==> src/rtl/seg7_scan_driver.sv <==
// seg7_scan_driver
// Time-multiplexed hex driver for multi-digit 7-segment displays.
// One digit is lit per slot of CLK_DIV cycles. The first GUARD cycles of each
// slot keep all anodes dark to avoid ghosting. Leading zeros can be blanked.
// New values are staged in a shadow register and only reach the display at a
// frame boundary, so a frame is never torn between an old value and a new one.
module seg7_scan_driver #(
    parameter int NUM_DIGITS    = 4,
    parameter int CLK_DIV       = 50000,
    parameter int GUARD         = 2,
    parameter int ACTIVE_LOW    = 1,
    parameter int BLANK_LEADING = 1
) (
    input  logic                      clk,
    input  logic                      rst,
    input  logic [4*NUM_DIGITS-1:0]   value_in,
    input  logic [NUM_DIGITS-1:0]     dp_in,
    input  logic                      load,
    output logic [6:0]                seg_out,
    output logic                      dp_out,
    output logic [NUM_DIGITS-1:0]     an_out,
    output logic                      frame_tick
);

    localparam int PW = (CLK_DIV > 1) ? $clog2(CLK_DIV) : 1;
    localparam int DW = (NUM_DIGITS > 1) ? $clog2(NUM_DIGITS) : 1;
    localparam int VW = 4 * NUM_DIGITS;

    localparam logic [PW-1:0] PRESC_LAST = PW'(CLK_DIV - 1);
    localparam logic [PW-1:0] GUARD_END  = PW'(GUARD);
    localparam logic [DW-1:0] DIGIT_LAST = DW'(NUM_DIGITS - 1);

    // Everything is built in active-low form, then XORed with these masks.
    localparam logic [6:0]            SEG_POL = (ACTIVE_LOW != 0) ? 7'h00 : 7'h7F;
    localparam logic                  DP_POL  = (ACTIVE_LOW != 0) ? 1'b0 : 1'b1;
    localparam logic [NUM_DIGITS-1:0] AN_POL  = (ACTIVE_LOW != 0) ? '0 : '1;

    localparam logic [6:0]            SEG_OFF = 7'h7F ^ SEG_POL;
    localparam logic                  DP_OFF  = 1'b1 ^ DP_POL;
    localparam logic [NUM_DIGITS-1:0] AN_OFF  = {NUM_DIGITS{1'b1}} ^ AN_POL;

    logic [PW-1:0]         presc_q, presc_d;
    logic [DW-1:0]         digit_q, digit_d;
    logic [VW-1:0]         shadow_val_q, shadow_val_d;
    logic [NUM_DIGITS-1:0] shadow_dp_q, shadow_dp_d;
    logic [VW-1:0]         disp_val_q, disp_val_d;
    logic [NUM_DIGITS-1:0] disp_dp_q, disp_dp_d;
    logic [6:0]            seg_q, seg_d;
    logic                  dp_q, dp_d;
    logic [NUM_DIGITS-1:0] an_q, an_d;
    logic                  frame_tick_q, frame_tick_d;

    logic                  tick;
    logic                  boundary;
    logic [NUM_DIGITS-1:0] blank_vec;
    logic [3:0]            cur_nibble;
    logic                  cur_dp;
    logic                  cur_blank;
    logic                  show_anode;
    logic [6:0]            seg_al;
    logic [NUM_DIGITS-1:0] an_al;

    // Hex nibble to active-low segment pattern, bit 6 = g ... bit 0 = a.
    function automatic logic [6:0] hex_to_seg(input logic [3:0] nib);
        logic [6:0] code;
        case (nib)
            4'h0:    code = 7'b1000000;
            4'h1:    code = 7'b1111001;
            4'h2:    code = 7'b0100100;
            4'h3:    code = 7'b0110000;
            4'h4:    code = 7'b0011001;
            4'h5:    code = 7'b0010010;
            4'h6:    code = 7'b0000010;
            4'h7:    code = 7'b1111000;
            4'h8:    code = 7'b0000000;
            4'h9:    code = 7'b0010000;
            4'hA:    code = 7'b0001000;
            4'hB:    code = 7'b0000011;
            4'hC:    code = 7'b1000110;
            4'hD:    code = 7'b0100001;
            4'hE:    code = 7'b0000110;
            default: code = 7'b0001110;
        endcase
        return code;
    endfunction

    assign tick     = (presc_q == PRESC_LAST);
    assign boundary = tick && (digit_q == DIGIT_LAST);

    // Prescaler, digit index, shadow capture and frame-synchronous display reload.
    always_comb begin
        presc_d      = tick ? '0 : presc_q + 1'b1;
        digit_d      = digit_q;
        if (tick) begin
            digit_d = (digit_q == DIGIT_LAST) ? '0 : digit_q + 1'b1;
        end
        shadow_val_d = load ? value_in : shadow_val_q;
        shadow_dp_d  = load ? dp_in    : shadow_dp_q;
        disp_val_d   = disp_val_q;
        disp_dp_d    = disp_dp_q;
        if (boundary) begin
            disp_val_d = load ? value_in : shadow_val_q;
            disp_dp_d  = load ? dp_in    : shadow_dp_q;
        end
        frame_tick_d = boundary;
    end

    // A digit is blank when it and every more significant digit are zero; digit 0 always shows.
    always_comb begin
        logic zeros_above;
        zeros_above = 1'b1;
        blank_vec   = '0;
        for (int i = NUM_DIGITS - 1; i >= 0; i--) begin
            zeros_above  = zeros_above && (disp_val_q[4*i +: 4] == 4'h0);
            blank_vec[i] = zeros_above && (BLANK_LEADING != 0) && (i != 0);
        end
    end

    // Pick the nibble, dp and blank flag of the digit currently being scanned.
    always_comb begin
        cur_nibble = '0;
        cur_dp     = 1'b0;
        cur_blank  = 1'b0;
        for (int i = 0; i < NUM_DIGITS; i++) begin
            if (digit_q == DW'(i)) begin
                cur_nibble = disp_val_q[4*i +: 4];
                cur_dp     = disp_dp_q[i];
                cur_blank  = blank_vec[i];
            end
        end
    end

    // Build the next segment/dp/anode outputs; anodes stay dark during the guard window.
    always_comb begin
        show_anode = (presc_q >= GUARD_END) && (!cur_blank || cur_dp);
        seg_al     = cur_blank ? 7'h7F : hex_to_seg(cur_nibble);
        an_al      = '1;
        for (int i = 0; i < NUM_DIGITS; i++) begin
            if (show_anode && (digit_q == DW'(i))) begin
                an_al[i] = 1'b0;
            end
        end
        seg_d = seg_al ^ SEG_POL;
        dp_d  = ~cur_dp ^ DP_POL;
        an_d  = an_al ^ AN_POL;
    end

    // State and output registers; reset blanks the display and drops any staged value.
    always_ff @(posedge clk or posedge rst) begin
        if (rst) begin
            presc_q      <= '0;
            digit_q      <= '0;
            shadow_val_q <= '0;
            shadow_dp_q  <= '0;
            disp_val_q   <= '0;
            disp_dp_q    <= '0;
            seg_q        <= SEG_OFF;
            dp_q         <= DP_OFF;
            an_q         <= AN_OFF;
            frame_tick_q <= 1'b0;
        end else begin
            presc_q      <= presc_d;
            digit_q      <= digit_d;
            shadow_val_q <= shadow_val_d;
            shadow_dp_q  <= shadow_dp_d;
            disp_val_q   <= disp_val_d;
            disp_dp_q    <= disp_dp_d;
            seg_q        <= seg_d;
            dp_q         <= dp_d;
            an_q         <= an_d;
            frame_tick_q <= frame_tick_d;
        end
    end

    assign seg_out    = seg_q;
    assign dp_out     = dp_q;
    assign an_out     = an_q;
    assign frame_tick = frame_tick_q;

endmodule

==> config.mk <==
export PLATFORM = ihp-sg13g2
export DESIGN_NAME = seg7_scan_driver
export DESIGN_NICKNAME = d
export VERILOG_FILES = /design/src/rtl/seg7_scan_driver.sv
export SDC_FILE = /design/constraint.sdc
export NUM_CORES = 1
export LEC_CHECK = 0
export ABC_AREA = 1
export BUFFER_PORTS_ARGS = -buffer_cell sg13g2_buf_1
export CAP_MARGIN = 20
export CORE_AREA = 24 24 147 150
export DETAILED_ROUTE_END_ITERATION = 6
export DIE_AREA = 0 0 171 174
export GPL_TIMING_DRIVEN = 0
export PLACE_DENSITY_LB_ADDON = 0.15
export RECOVER_POWER = 25
export SLEW_MARGIN = 20
export SYNTH_ARGS = -nofsm -noshare
export SYNTH_HDL_FRONTEND = slang
export SYNTH_SLANG_ARGS = --single-unit
==> constraint.sdc <==
create_clock -name clk -period 1.7 [get_ports clk]
set_input_delay 0.255 -clock clk [delete_from_list [all_inputs] [get_ports clk]]
set_output_delay 0.255 -clock clk [all_outputs]
set_load 0.02 [all_outputs]
* Word-level counts from Yosys, hierarchy flattened
Memories as Yosys holds them, arrays and structs flattened.
Cells that the tools add are included.
** Operators by class
- Add/subtract/negate cells :: 2
- Order comparisons :: 1
- Eq/ne operators :: 4
- Multiplexer cells :: 20
- Bitwise logic cells :: 1
- Reductions and logical operators :: 14
** Operators by type and width (count)
- 2-to-1 mux 16 bit :: 2
- 2-to-1 mux 4 bit :: 5
- adder 16 x 1 -> 16 bit, second input constant :: 1
- == test 16 bit, second input constant :: 1
- greater-or-equal comparator 16 x 2 -> 1 bit, second input constant :: 1
- logical NOT 4 bit :: 3
- 2-to-1 mux 1 bit :: 11
- logical AND 1 bit :: 8
- 2-to-1 mux 7 bit :: 1
- == test 2 bit, second input constant :: 2
- adder 2 x 1 -> 2 bit, second input constant :: 1
- == test 2 x 1 -> 1 bit, second input constant :: 1
- logical NOT 2 bit :: 1
- 2-to-1 mux 2 bit :: 1
- logical NOT 1 bit :: 1
- logical OR 1 bit :: 1
- inverter 1 bit :: 1
** Word-level totals
- Bits in registers :: 71
- ROM bits :: 112
- Input port bits :: 23
- Output and inout bits :: 13
- Word-level logic and storage cells :: 53
- Memories kept :: 1
** Memories
- (no name shown) :: words 16, width 7, read ports 1, clocked after memory_dff 0, wr ports 0, RTL line 66 : case (nib)

* Logic depth before layout (Yosys ltp)
Gate-level depths: netlist (run 1).
- Word-level depth :: 11
- Depth in mapped cells :: 11
- Mapped depth without buffers :: 11

* Worst setup path before layout (run 1)
OpenSTA, ideal clock, no wires.
- Path kind :: register to register
- From :: register presc_q[1]
- To :: register presc_q[15]
- Library setup time :: 121 ps
- Data arrival time :: 1169 ps
- Data required time :: 1579 ps
- Path slack :: 411 ps
- Cell stages (with the launch flop) :: 10
- Path buffers :: 0
- Clock period less this slack :: 1289 ps
- Cell sequence :: dfrbpq_1 -> nand2_2 -> nor3_2 -> nand3_1 -> nor3_2 -> nand3_1 -> nor3_2 -> nand3_1 -> nand3_1 -> nand2_1
** On the way
- Cells in the longest elaborated chain, start to end :: 2
- Elaborated cells between the ends (all ways) :: 3
- Those cells by class :: add/sub (1); eq/ne (1); mux (1)
** Ends and longest elaborated chain
- start: declaration :: RTL line 42 : logic [PW-1:0] presc_q, presc_d;
- start signal: assignment :: RTL line 162 : presc_q <= presc_d;
- adder 16 x 1 -> 16 bit or == test 16 bit (tied branches) :: RTL line 92, 87
- 2-to-1 mux 16 bit * :: RTL line 92 : presc_d = tick ? '0 : presc_q + 1'b1;
- via presc_d[15] :: RTL line 42
Mark *: on every way through the listed nets, which the timed path passes. The rest lies on a longest branch.
A chain may end at the register's enable or synchronous reset.

* Worst setup path after layout (run 1)
Same ends and word-level chain as after synthesis.

==> results by group, run 1 <==
Final layout
  • Area grow syn2layout: 14.9%
  • Register area: 3480 µm²
  • Layout cell share with drive strength beyond 1: 0.0501
  • Area occupied by multi-input gates: 1740 µm²
  • Most common cell after layout, fill and taps aside: inv_1
  • Antenna cells: 0
  • Number of fill cells: 938
  • Nets: 455
  • Most frequent cells in the layout: inv_1, dfrbpq_1, buf_1

STA
  • Min cycle time layout: 1.55 ns
  • Worst slew pin tran: 0.284 ns
  • Setup TNS: 0 ns
  • Final setup viols: 0
  • Max frequency: 647 MHz
  • Final worst path period share: 0.910
  • Fin. max-slew vios: 0
  • Worst setup margin: 0.153 ns
  • Max-fanout violation count: 1
  • Fin. Hold Viols: 0
  • RSZ-0062 raised after global routing: yes
  • Clock Skew: 0.00315 ns
  • Max-slew headroom: 0.887

Critical path
  • Worst EP arrival: 1.76 ns
  • CP Cell Sequence: nand2_2, nor3_2, nand3_1, nor3_2, nand3_1, nor3_2, nand3_1, nand3_1, nand2_1
  • Worst path top cell family by delay: simple AND/OR/NAND/NOR gates
  • Most used cell, CP: nand3_1
  • Worst path max stage delay: 0.22 ns
  • Crit Path Max Fanout: 5
  • Critical-path top delay cell: dfrbpq_1
  • Setup crit start kind: register
  • Crit Path Class: register to register
  • CP endpoint kind: register
  • Buf/Inv on CP: 0
  • Critical path required time: 1.92 ns

Detailed routing
  • Vias/cell: 5.54
  • Antenna Nets Post-Route: 0
  • Drt wl/cell: 22.0 µm
  • DRT iter0 DRCs: 129
  • Pre-antenna DRT Iters: 4
  • DRC: 0
  • Overall routed net length: 9680 µm
  • Vias: 2430

Synth
  • Post-synthesis register bit count: 71
  • Sequential fraction of the synthesis area: 0.609
  • Syn Area/Cell: 16.0 µm²
  • Syn nets: 380
  • Netlist Area Pre-Place: 5710 µm²
  • Synth Warn #: 1
  • Post-synth cell types: 20
  • Post-Synthesis Cells: 357

Clocking
  • CTS H-tree lvls: 4
  • CTS Buf Count: 17
  • CTS tree: built
  • Root Buffer: buf_4
  • Clock-pin slew on the worst setup and hold paths: 0.03 ns
  • Clock Tree Buf Depth: 2
  • Clk Latency, worst-skew pair: 0.34 ns
  • Clock tree sinks: 71

Die
  • Die Wd: 171 µm
  • Rows: 32
  • Die Height: 174 µm
  • # IOs: 36
  • # Taps: 0
  • Die area: 29800 µm²
  • Core area: 14900 µm²
  • Initial Util: 0.384

Pwr
  • Maximum vdd drop: 3530 µV
  • Sw Pwr: 0.000523 W
  • Power Density: 530 nW/µm²
  • Sequential share of power: 0.635
  • Switching Fraction: 0.150
  • Combinational Power Share: 0.026
  • Clock power frac: 0.340
  • Leak: 544 nW
  • Internal cell power: 0.00295 W

Global routing
  • First-pass GRT wire length: 16000 µm
  • Largest net degree at the start of global routing: 17
  • Tot GR Track Use: 0.0478
  • Initial antenna violation count: 0
  • Overflow after GRT: 0
  • Vias in the first global route: 2564

Placement
  • # port buffers: 35
  • Pre-CTS setup slack: 0.106 ns
  • Final Wtd Congestion: 0.464
  • DP Wirelength: 7610 µm

Min path
  • Hold Path Class: primary input to register

Status
  • Failing checks: max-fanout violations
  • Status: finished with violations

Job
  • Max Cap Viol: 0
cell usage after synthesis (all sizes together):
master | number | area share
a21o | 1 | 0.0022
a21oi | 25 | 0.040
a22oi | 5 | 0.0095
and3 | 1 | 0.0022
buf | 8 | 0.010
dfrbpq | 71 | 0.61
inv | 80 | 0.076
nand2 | 62 | 0.079
nand2b | 2 | 0.0032
nand3 | 10 | 0.016
nand4 | 2 | 0.0038
nor2 | 23 | 0.029
nor2b | 10 | 0.016
nor3 | 14 | 0.026
nor4 | 6 | 0.011
o21ai | 29 | 0.046
xnor2 | 5 | 0.013
xor2 | 3 | 0.0076
stage by stage:
step | std cells | util | power, W | area (µm²) | hold WS [ns]
CTS | 438 | 0.441 | 0.00350 | 6560 | 0.147
floorplan | 357 | - | 0.00228 | 5720 | 0.259
finish | 439 | 0.442 | 0.00348 | 6560 | 0.158
global route | 439 | 0.442 | 0.00358 | 6560 | 0.150
detailed placement | 412 | 0.411 | 0.00232 | 6110 | 0.275
global placement | 392 | 0.402 | 0.00231 | 5970 | 0.273
power by group through the flow:
stage / combinational (W) / sequential, W / clock, W
2_1_floorplan: 0.0000525 / 0.00222 / 0
3_3_place_gp: 0.0000806 / 0.00223 / 0
3_5_place_dp: 0.0000940 / 0.00223 / 0
4_1_cts: 0.0000938 / 0.00221 / 0.00121
5_1_grt: 0.000107 / 0.00221 / 0.00127
6_report: 0.0000901 / 0.00221 / 0.00118
path summary, 6_finish.rpt:
kind                             from               end  slack [ns]  cells after the start
setup / recovery           presc_q[1]       presc_q[15]        0.15                      9
setup reg to reg           presc_q[1]       presc_q[15]        0.15                      9
min in group asynchronous         rst        seg_out[3]        0.31                      3
hold reg to reg            presc_q[0]        presc_q[0]        0.28                      1
max in group asynchronous         rst  shadow_val_q[10]        0.80                      5
hold / removal               dp_in[3]    shadow_dp_q[3]        0.16                      5
flip-flops by register name, summed over array words and instances (netlist names):
| name | cells |
|---|---|
| dp_out | 1 |
| an_out | 4 |
| seg_out | 7 |
| digit_q | 2 |
| shadow_dp_q | 4 |
| disp_dp_q | 4 |
| shadow_val_q | 16 |
| presc_q | 16 |
| disp_val_q | 16 |
| frame_tick | 1 |
final cells by class:
cell class                 instances  share of cell area
sequential                        71               0.530
inverter                          80              0.0666
timing repair buffer              56              0.0619
clock inverter                     9             0.00746
multi-input combinational        198               0.265
clock buffer                      17              0.0597
buffer                             8             0.00885
worst register-to-register path, delay by kind of cell, from the launching register on:
kind	cells	stage delay, ns
AND/OR/NAND/NOR	9	1.22
flip-flops	1	0.22
layer usage:
metal / share of wire / wire [µm] / global-route usage
Metal5: 0 / 0 / 0
Metal4: 0.015 / 144 / 0.000883
Metal3: 0.47 / 4560 / 0.0785
Metal2: 0.51 / 4970 / 0.115
what timing repair did:
item | in CTS | in global routing
gates resized for setup | 0 | 1
endpoints found under the setup margin | 0 | 17
hold buffers | 0 | 0
setup buffers | 0 | 1
cells by family after synthesis:
logic type / after synthesis / share of synthesized area
flops: 71 / 0.609
compound gates: 60 / 0.0975
buf+inv: 88 / 0.0864
simple gates: 130 / 0.187
xor+xnor: 8 / 0.0203
(Power assumes the default switching activity.)
==> run 2, diff against run 1 <==
--- a/config.mk
+++ b/config.mk
@@ -14,6 +14,7 @@
 export GPL_TIMING_DRIVEN = 0
 export PLACE_DENSITY_LB_ADDON = 0.15
 export RECOVER_POWER = 25
+export REMOVE_ABC_BUFFERS = 1
 export SLEW_MARGIN = 20
 export SYNTH_ARGS = -nofsm -noshare
 export SYNTH_HDL_FRONTEND = slang
==> run 2 against run 1 <==
  * The run still ends with max-fanout violations unresolved
  * Combinational power down 2.8%
  * Clock skew rose by 0.0044 ns
  * Setup slack improved by 0.0092 ns
  * Non-clock buffer count unchanged
  * Clock power hardly changed
==> results by group, run 2 (same netlist as run 1, synthesis figures left out) <==
Die
  • # IOs: 36 (unchanged)
  • Die Height: 174 µm (unchanged)
  • Die area: 29800 µm² (unchanged)
  • Initial Util: 0.384 (unchanged)
  • Rows: 32 (unchanged)
  • # Taps: 0 (unchanged)
  • Die Wd: 171 µm (unchanged)
  • Core area: 14900 µm² (unchanged)

Global routing
  • First-pass GRT wire length: 15800 µm (was 16000 µm)
  • Vias in the first global route: 2608 (was 2564)
  • Overflow after GRT: 0 (unchanged)
  • Largest net degree at the start of global routing: 17 (unchanged)
  • Initial antenna violation count: 0 (unchanged)
  • Tot GR Track Use: 0.0465 (was 0.0478)

Clocking
  • Clock-pin slew on the worst setup and hold paths: 0.03 ns (about the same)
  • CTS H-tree lvls: 4 (unchanged)
  • Clk Latency, worst-skew pair: 0.33 ns (was 0.34 ns)
  • Post-CTS Hold Buffers: 0 (unchanged)
  • Clock tree sinks: 71 (unchanged)
  • Clock Tree Buf Depth: 2 (unchanged)
  • CTS tree: built (unchanged)
  • CTS Buf Count: 17 (unchanged)
  • Root Buffer: buf_4 (unchanged)

Final layout
  • Non-Filler Instances: 439 (unchanged)
  • Antenna cells: 0 (unchanged)
  • Top Registers: disp_val_q: 16 flops, presc_q: 16 flops, shadow_val_q: 16 flops (unchanged)
  • Most frequent cells in the layout: inv_1, dfrbpq_1, buf_1 (unchanged)
  • Layout cell share with drive strength beyond 1: 0.0478 (was 0.0501)
  • Most common cell after layout, fill and taps aside: inv_1 (unchanged)
  • Area grow syn2layout: 14.8% (was 14.9%)
  • Nets: 455 (unchanged)

Detailed routing
  • Vias: 2431 (was 2430)
  • Overall routed net length: 9450 µm (was 9680 µm)
  • DRT iter0 DRCs: 78 (was 129)
  • Pre-antenna DRT Iters: 4 (unchanged)
  • Metal4 wire length: 156 µm (was 144 µm)
  • DRC: 0 (unchanged)
  • Antenna Nets Post-Route: 0 (unchanged)
  • Routed wl Metal3: 4450 µm (was 4560 µm)
  • Vias/cell: 5.54 (about the same)
  • Metal2 wire length: 4840 µm (was 4970 µm)
  • Drt wl/cell: 21.5 µm (was 22.0 µm)

STA
  • Fin. max-slew vios: 0 (unchanged)
  • Max-fanout violation count: 1 (unchanged)
  • Min Hold Slack: 0.160 ns (was 0.158 ns)
  • Min cycle time layout: 1.54 ns (was 1.55 ns)
  • Final setup viols: 0 (unchanged)
  • Final worst path period share: 0.904 (was 0.910)
  • Clock Skew: 0.00751 ns (was 0.00315 ns)
  • Fin. Hold Viols: 0 (unchanged)
  • Worst slew pin tran: 0.241 ns (was 0.284 ns)
  • Max frequency: 650 MHz (was 647 MHz)
  • Max-slew headroom: 0.904 (was 0.887)

Critical path
  • CP Cell Sequence: nand2_2, nor3_2, nand3_1, nor3_2, nand3_1, nor3_2, nand3_1, nand3_1, nand2_1 (unchanged)
  • Worst path top cell family by delay: simple AND/OR/NAND/NOR gates (unchanged)
  • Buf/Inv on CP: 0 (unchanged)
  • Critical-path top delay cell: dfrbpq_1 (unchanged)
  • Most used cell, CP: nand3_1 (unchanged)
  • Worst EP arrival: 1.75 ns (was 1.76 ns)
  • Worst path max stage delay: 0.21 ns (was 0.22 ns)
  • Critical R2R Launch: presc_q[1] (unchanged)
  • Crit Path Class: register to register (unchanged)
  • Critical path required time: 1.91 ns (was 1.92 ns)
  • Worst R2R Path Depth: 9 (unchanged)
  • Crit Path Max Fanout: 5 (unchanged)
  • Setup crit start kind: register (unchanged)
  • CP endpoint kind: register (unchanged)
  • Reg-to-reg endpoint: presc_q[15] (unchanged)
  • Setup slack, reg-to-reg: 0.16 ns (was 0.15 ns)

Min path
  • Hold Path Class: primary input to register (unchanged)
  • WHS Endpoint: shadow_val_q[15] (was shadow_dp_q[3])
  • Hold Startpoint: value_in[15] (was dp_in[3])
  • Hold path depth: 5 (unchanged)

Status
  • Failing checks: max-fanout violations (unchanged)
  • Status: finished with violations (unchanged)

Pwr
  • Leak: 547 nW (was 544 nW)
  • Power Density: 528 nW/µm² (was 530 nW/µm²)
  • Maximum vdd drop: 9480 µV (was 3530 µV)

Placement
  • Placed cells: 408 (was 412)
  • # port buffers: 35 (unchanged)
  • Final Wtd Congestion: 0.462 (was 0.464)
  • DP Wirelength: 7370 µm (was 7610 µm)

Job
  • Max Cap Viol: 0 (unchanged)
==> run 2: changes by cell type in the layout (fill, tap and decap cells not counted) <==
cell   change
inv_1      +1
inv_2      -1
==> run 2: metal layers <==
metal,vias up,share of wire,track usage
Metal1,1331,-,-
Metal2,1067,0.51,0.109
Metal3,31,0.47,0.0787
Metal4,2,0.017,0.000883
Metal5,-,0.00042,0
==> run 2: layout make-up <==
class                   count  area, µm²
flip-flops and latches     71       3480
clock inverters             9       49.0
fillers                   929       8300
multi-input cells         198       1740
clock buffers              17        392
inverters                  80        435
repair buffers             64        464
==> run 2: how the worst max path moves through the flow <==
stage	startpoint	end	slack [ns]	cells past startpoint
after global routing	presc_q[1]	presc_q[15]	-0.005	9
after global placement	rst	seg_out[5]	-0.56	2
after floorplan	rst	an_out[0]	-0.0006	1
after CTS	presc_q[1]	disp_dp_q[0]	0.11	8
final	presc_q[1]	presc_q[15]	0.16	9
after detailed placement	presc_q[1]	disp_val_q[6]	0.12	8
==> run 2: power breakdown <==
group           total, W  switching (W)  internal (W)
logic          0.0000876      0.0000604     0.0000272
clock network    0.00117       0.000450      0.000724
registers        0.00220     0.00000624       0.00220
total            0.00347       0.000517       0.00295
==> run 2: worst reg2reg max path: stages (launching register included) <==
cell	delay, ns
dfrbpq_1	0.21
nand2_2	0.09
nor3_2	0.17
nand3_1	0.16
nor3_2	0.16
nand3_1	0.19
nor3_2	0.19
nand3_1	0.13
nand3_1	0.06
nand2_1	0.05
==> run 2: repair_timing <==
item | CTS | global route
resized for setup | 0 | 0
endpoints found under the setup margin | 0 | 16
setup buffers | 0 | 5
==> run 2: per-stage QoR <==
stage                     TNS (ns)  setup WS (ns)  instance area (µm²)  utilization  power, W
after floorplan            -0.0423      -0.000596                 5660            -   0.00228
after global placement      -45.90         -0.557                 5910        0.398   0.00231
after detailed placement         0          0.123                 6080        0.409   0.00232
after CTS                        0          0.114                 6520        0.439   0.00349
after global routing      -0.00490       -0.00490                 6560        0.441   0.00358
final                            0          0.163                 6560        0.441   0.00347
==> run 3, diff against run 2 <==
--- a/config.mk
+++ b/config.mk
@@ -9,6 +9,7 @@
 export BUFFER_PORTS_ARGS = -buffer_cell sg13g2_buf_1
 export CAP_MARGIN = 20
 export CORE_AREA = 24 24 147 150
+export CTS_BUF_LIST = sg13g2_buf_8
 export DETAILED_ROUTE_END_ITERATION = 6
 export DIE_AREA = 0 0 171 174
 export GPL_TIMING_DRIVEN = 0
==> run 3 against run 2 <==
  * The flow still finishes with violations (max-fanout violations)
  * Via count is 0.58% lower
  * Sequential cell count stayed put
  * Combinational power hardly changed
  * Final area hardly changed
  * Die area stayed put
  * Critical endpoint unchanged
==> results by group, run 3 (same netlist as run 1, synthesis figures left out) <==
Job
  • Max Cap Viol: 0 (unchanged)

Min path
  • Hold Startpoint: value_in[15] (unchanged)
  • Hold Path Class: primary input to register (unchanged)

Critical path
  • Most used cell, CP: nand3_1 (unchanged)
  • Worst path max stage delay: 0.21 ns (about the same)
  • Crit Path Class: register to register (unchanged)
  • Crit Path Max Fanout: 5 (unchanged)
  • Critical R2R Launch: presc_q[1] (unchanged)
  • Origin of the worst setup path: presc_q[1] (unchanged)
  • Critical-path top delay cell: dfrbpq_1 (unchanged)
  • Critical path required time: 1.80 ns (was 1.91 ns)
  • Setup crit start kind: register (unchanged)
  • CP Cell Sequence: nand2_2, nor3_2, nand3_1, nor3_2, nand3_1, nor3_2, nand3_1, nand3_1, nand2_1 (unchanged)
  • CP endpoint kind: register (unchanged)
  • Worst EP arrival: 1.65 ns (was 1.75 ns)

Pwr
  • Internal cell power: 0.00297 W (was 0.00295 W)
  • Sw Pwr: 0.000518 W (was 0.000517 W)
  • Power Density: 532 nW/µm² (was 528 nW/µm²)
  • Maximum vdd drop: 8790 µV (was 9480 µV)
  • Combinational Power Share: 0.025 (about the same)
  • Leak: 548 nW (was 547 nW)
  • Switching Fraction: 0.148 (was 0.149)
  • Clock power frac: 0.342 (was 0.339)
  • Sequential share of power: 0.633 (was 0.636)

Clocking
  • Postcts setup bufs: 0 (unchanged)
  • CTS Buf Count: 17 (unchanged)
  • Post-CTS Hold Buffers: 0 (unchanged)
  • Clk Latency, worst-skew pair: 0.23 ns (was 0.33 ns)
  • Resized Gates After CTS: 0 (unchanged)
  • Clock-pin slew on the worst setup and hold paths: 0.03 ns (about the same)
  • Clock tree sinks: 71 (unchanged)
  • CTS H-tree lvls: 4 (unchanged)
  • Clock Tree Buf Depth: 2 (unchanged)
  • CTS tree: built (unchanged)
  • Root Buffer: buf_8 (was buf_4)

Final layout
  • Layout cell share with drive strength beyond 1: 0.0479 (was 0.0478)
  • Utilization after layout: 0.442 (was 0.441)
  • Register area: 3480 µm² (unchanged)
  • Non-Filler Instances: 438 (was 439)
  • Most common cell after layout, fill and taps aside: inv_1 (unchanged)
  • Antenna cells: 0 (unchanged)
  • Nets: 454 (was 455)
  • Top Registers: disp_val_q: 16 flops, presc_q: 16 flops, shadow_val_q: 16 flops (unchanged)
  • Area occupied by multi-input gates: 1740 µm² (unchanged)
  • Area grow syn2layout: 14.9% (was 14.8%)
  • Most frequent cells in the layout: inv_1, dfrbpq_1, buf_1 (unchanged)
  • Number of fill cells: 927 (was 929)

Global routing
  • Tot GR Track Use: 0.0465 (unchanged)
  • Initial antenna violation count: 0 (unchanged)
  • Vias in the first global route: 2608 (unchanged)
  • Overflow after GRT: 0 (unchanged)
  • Largest net degree at the start of global routing: 17 (unchanged)
  • First-pass GRT wire length: 15800 µm (unchanged)

Detailed routing
  • DRC: 0 (unchanged)
  • Vias: 2417 (was 2431)
  • DRT iter0 DRCs: 75 (was 78)
  • Pre-antenna DRT Iters: 4 (unchanged)
  • Overall routed net length: 9450 µm (about the same)
  • Vias/cell: 5.52 (was 5.54)
  • Drt wl/cell: 21.6 µm (was 21.5 µm)
  • Antenna Nets Post-Route: 0 (unchanged)

Die
  • # IOs: 36 (unchanged)
  • Die Wd: 171 µm (unchanged)
  • Die area: 29800 µm² (unchanged)
  • Die Height: 174 µm (unchanged)
  • # Taps: 0 (unchanged)
  • Initial Util: 0.384 (unchanged)
  • Core area: 14900 µm² (unchanged)
  • Rows: 32 (unchanged)

STA
  • Final setup viols: 0 (unchanged)
  • Max-slew headroom: 0.904 (about the same)
  • Clock Skew: 0.00690 ns (was 0.00751 ns)
  • Worst slew pin tran: 0.240 ns (was 0.241 ns)
  • Max-fanout violation count: 1 (unchanged)
  • Fin. Hold Viols: 0 (unchanged)
  • Final worst path period share: 0.913 (was 0.904)
  • Fin. max-slew vios: 0 (unchanged)
  • Max frequency: 644 MHz (was 650 MHz)
  • Min cycle time layout: 1.55 ns (was 1.54 ns)
  • Setup TNS: 0 ns (unchanged)

Placement
  • Placed cells: 408 (unchanged)
  • Final Wtd Congestion: 0.462 (unchanged)
  • # port buffers: 35 (unchanged)
  • DP Wirelength: 7370 µm (unchanged)

Status
  • Status: finished with violations (unchanged)
  • Failing checks: max-fanout violations (unchanged)
[run 3: layer usage]
layer / global-route usage / wire, µm / share of wire / vias to the layer above
Metal3: 0.0787 / 4440 / 0.47 / 29
Metal1: - / - / - / 1326
Metal4: 0.000883 / 139 / 0.015 / 0
Metal2: 0.109 / 4870 / 0.52 / 1062
Metal5: 0 / 0 / 0 / -
[run 3: worst paths after layout]
| path | to | slack, ns | depth (start not counted) |
|---|---|---|---|
| max | presc_q[15] | 0.15 | 9 |
| min | shadow_val_q[15] | 0.27 | 5 |
| max reg2reg | presc_q[15] | 0.15 | 9 |
| min reg2reg | presc_q[0] | 0.28 | 1 |
| max in group asynchronous | disp_val_q[4] | 0.66 | 5 |
| min in group asynchronous | shadow_val_q[15] | 0.48 | 3 |
[run 3: cell type report]
| class | instances | share of cell area |
|---|---|---|
| clock inverters | 9 | 0.00746 |
| repair buffers | 63 | 0.0697 |
| flip-flops and latches | 71 | 0.530 |
| multi-input cells | 198 | 0.265 |
| inverters | 80 | 0.0664 |
| clock buffers | 17 | 0.0611 |
[run 3: critical path, delay by kind of cell (launching register included)]
family | cells | cell delay, ns
flip-flops | 1 | 0.21
AND/OR/NAND/NOR | 9 | 1.21
[run 3: stage by stage]
step / instance area (µm²) / hold slack (ns) / power [W] / setup slack [ns]
after floorplan: 5660 / 0.259 / 0.00228 / -0.000596
after global placement: 5910 / 0.270 / 0.00231 / -0.557
after detailed placement: 6080 / 0.272 / 0.00232 / 0.123
after CTS: 6530 / 0.257 / 0.00351 / 0.115
after global routing: 6560 / 0.252 / 0.00360 / -0.0290
final: 6560 / 0.267 / 0.00349 / 0.147
[run 3: power by group through the flow]
stage	clock [W]	sequential, W	combinational [W]
2_1_floorplan	0	0.00223	0.0000484
3_3_place_gp	0	0.00223	0.0000782
3_5_place_dp	0	0.00223	0.0000919
4_1_cts	0.00121	0.00221	0.0000918
5_1_grt	0.00128	0.00221	0.000105
6_report	0.00119	0.00221	0.0000878
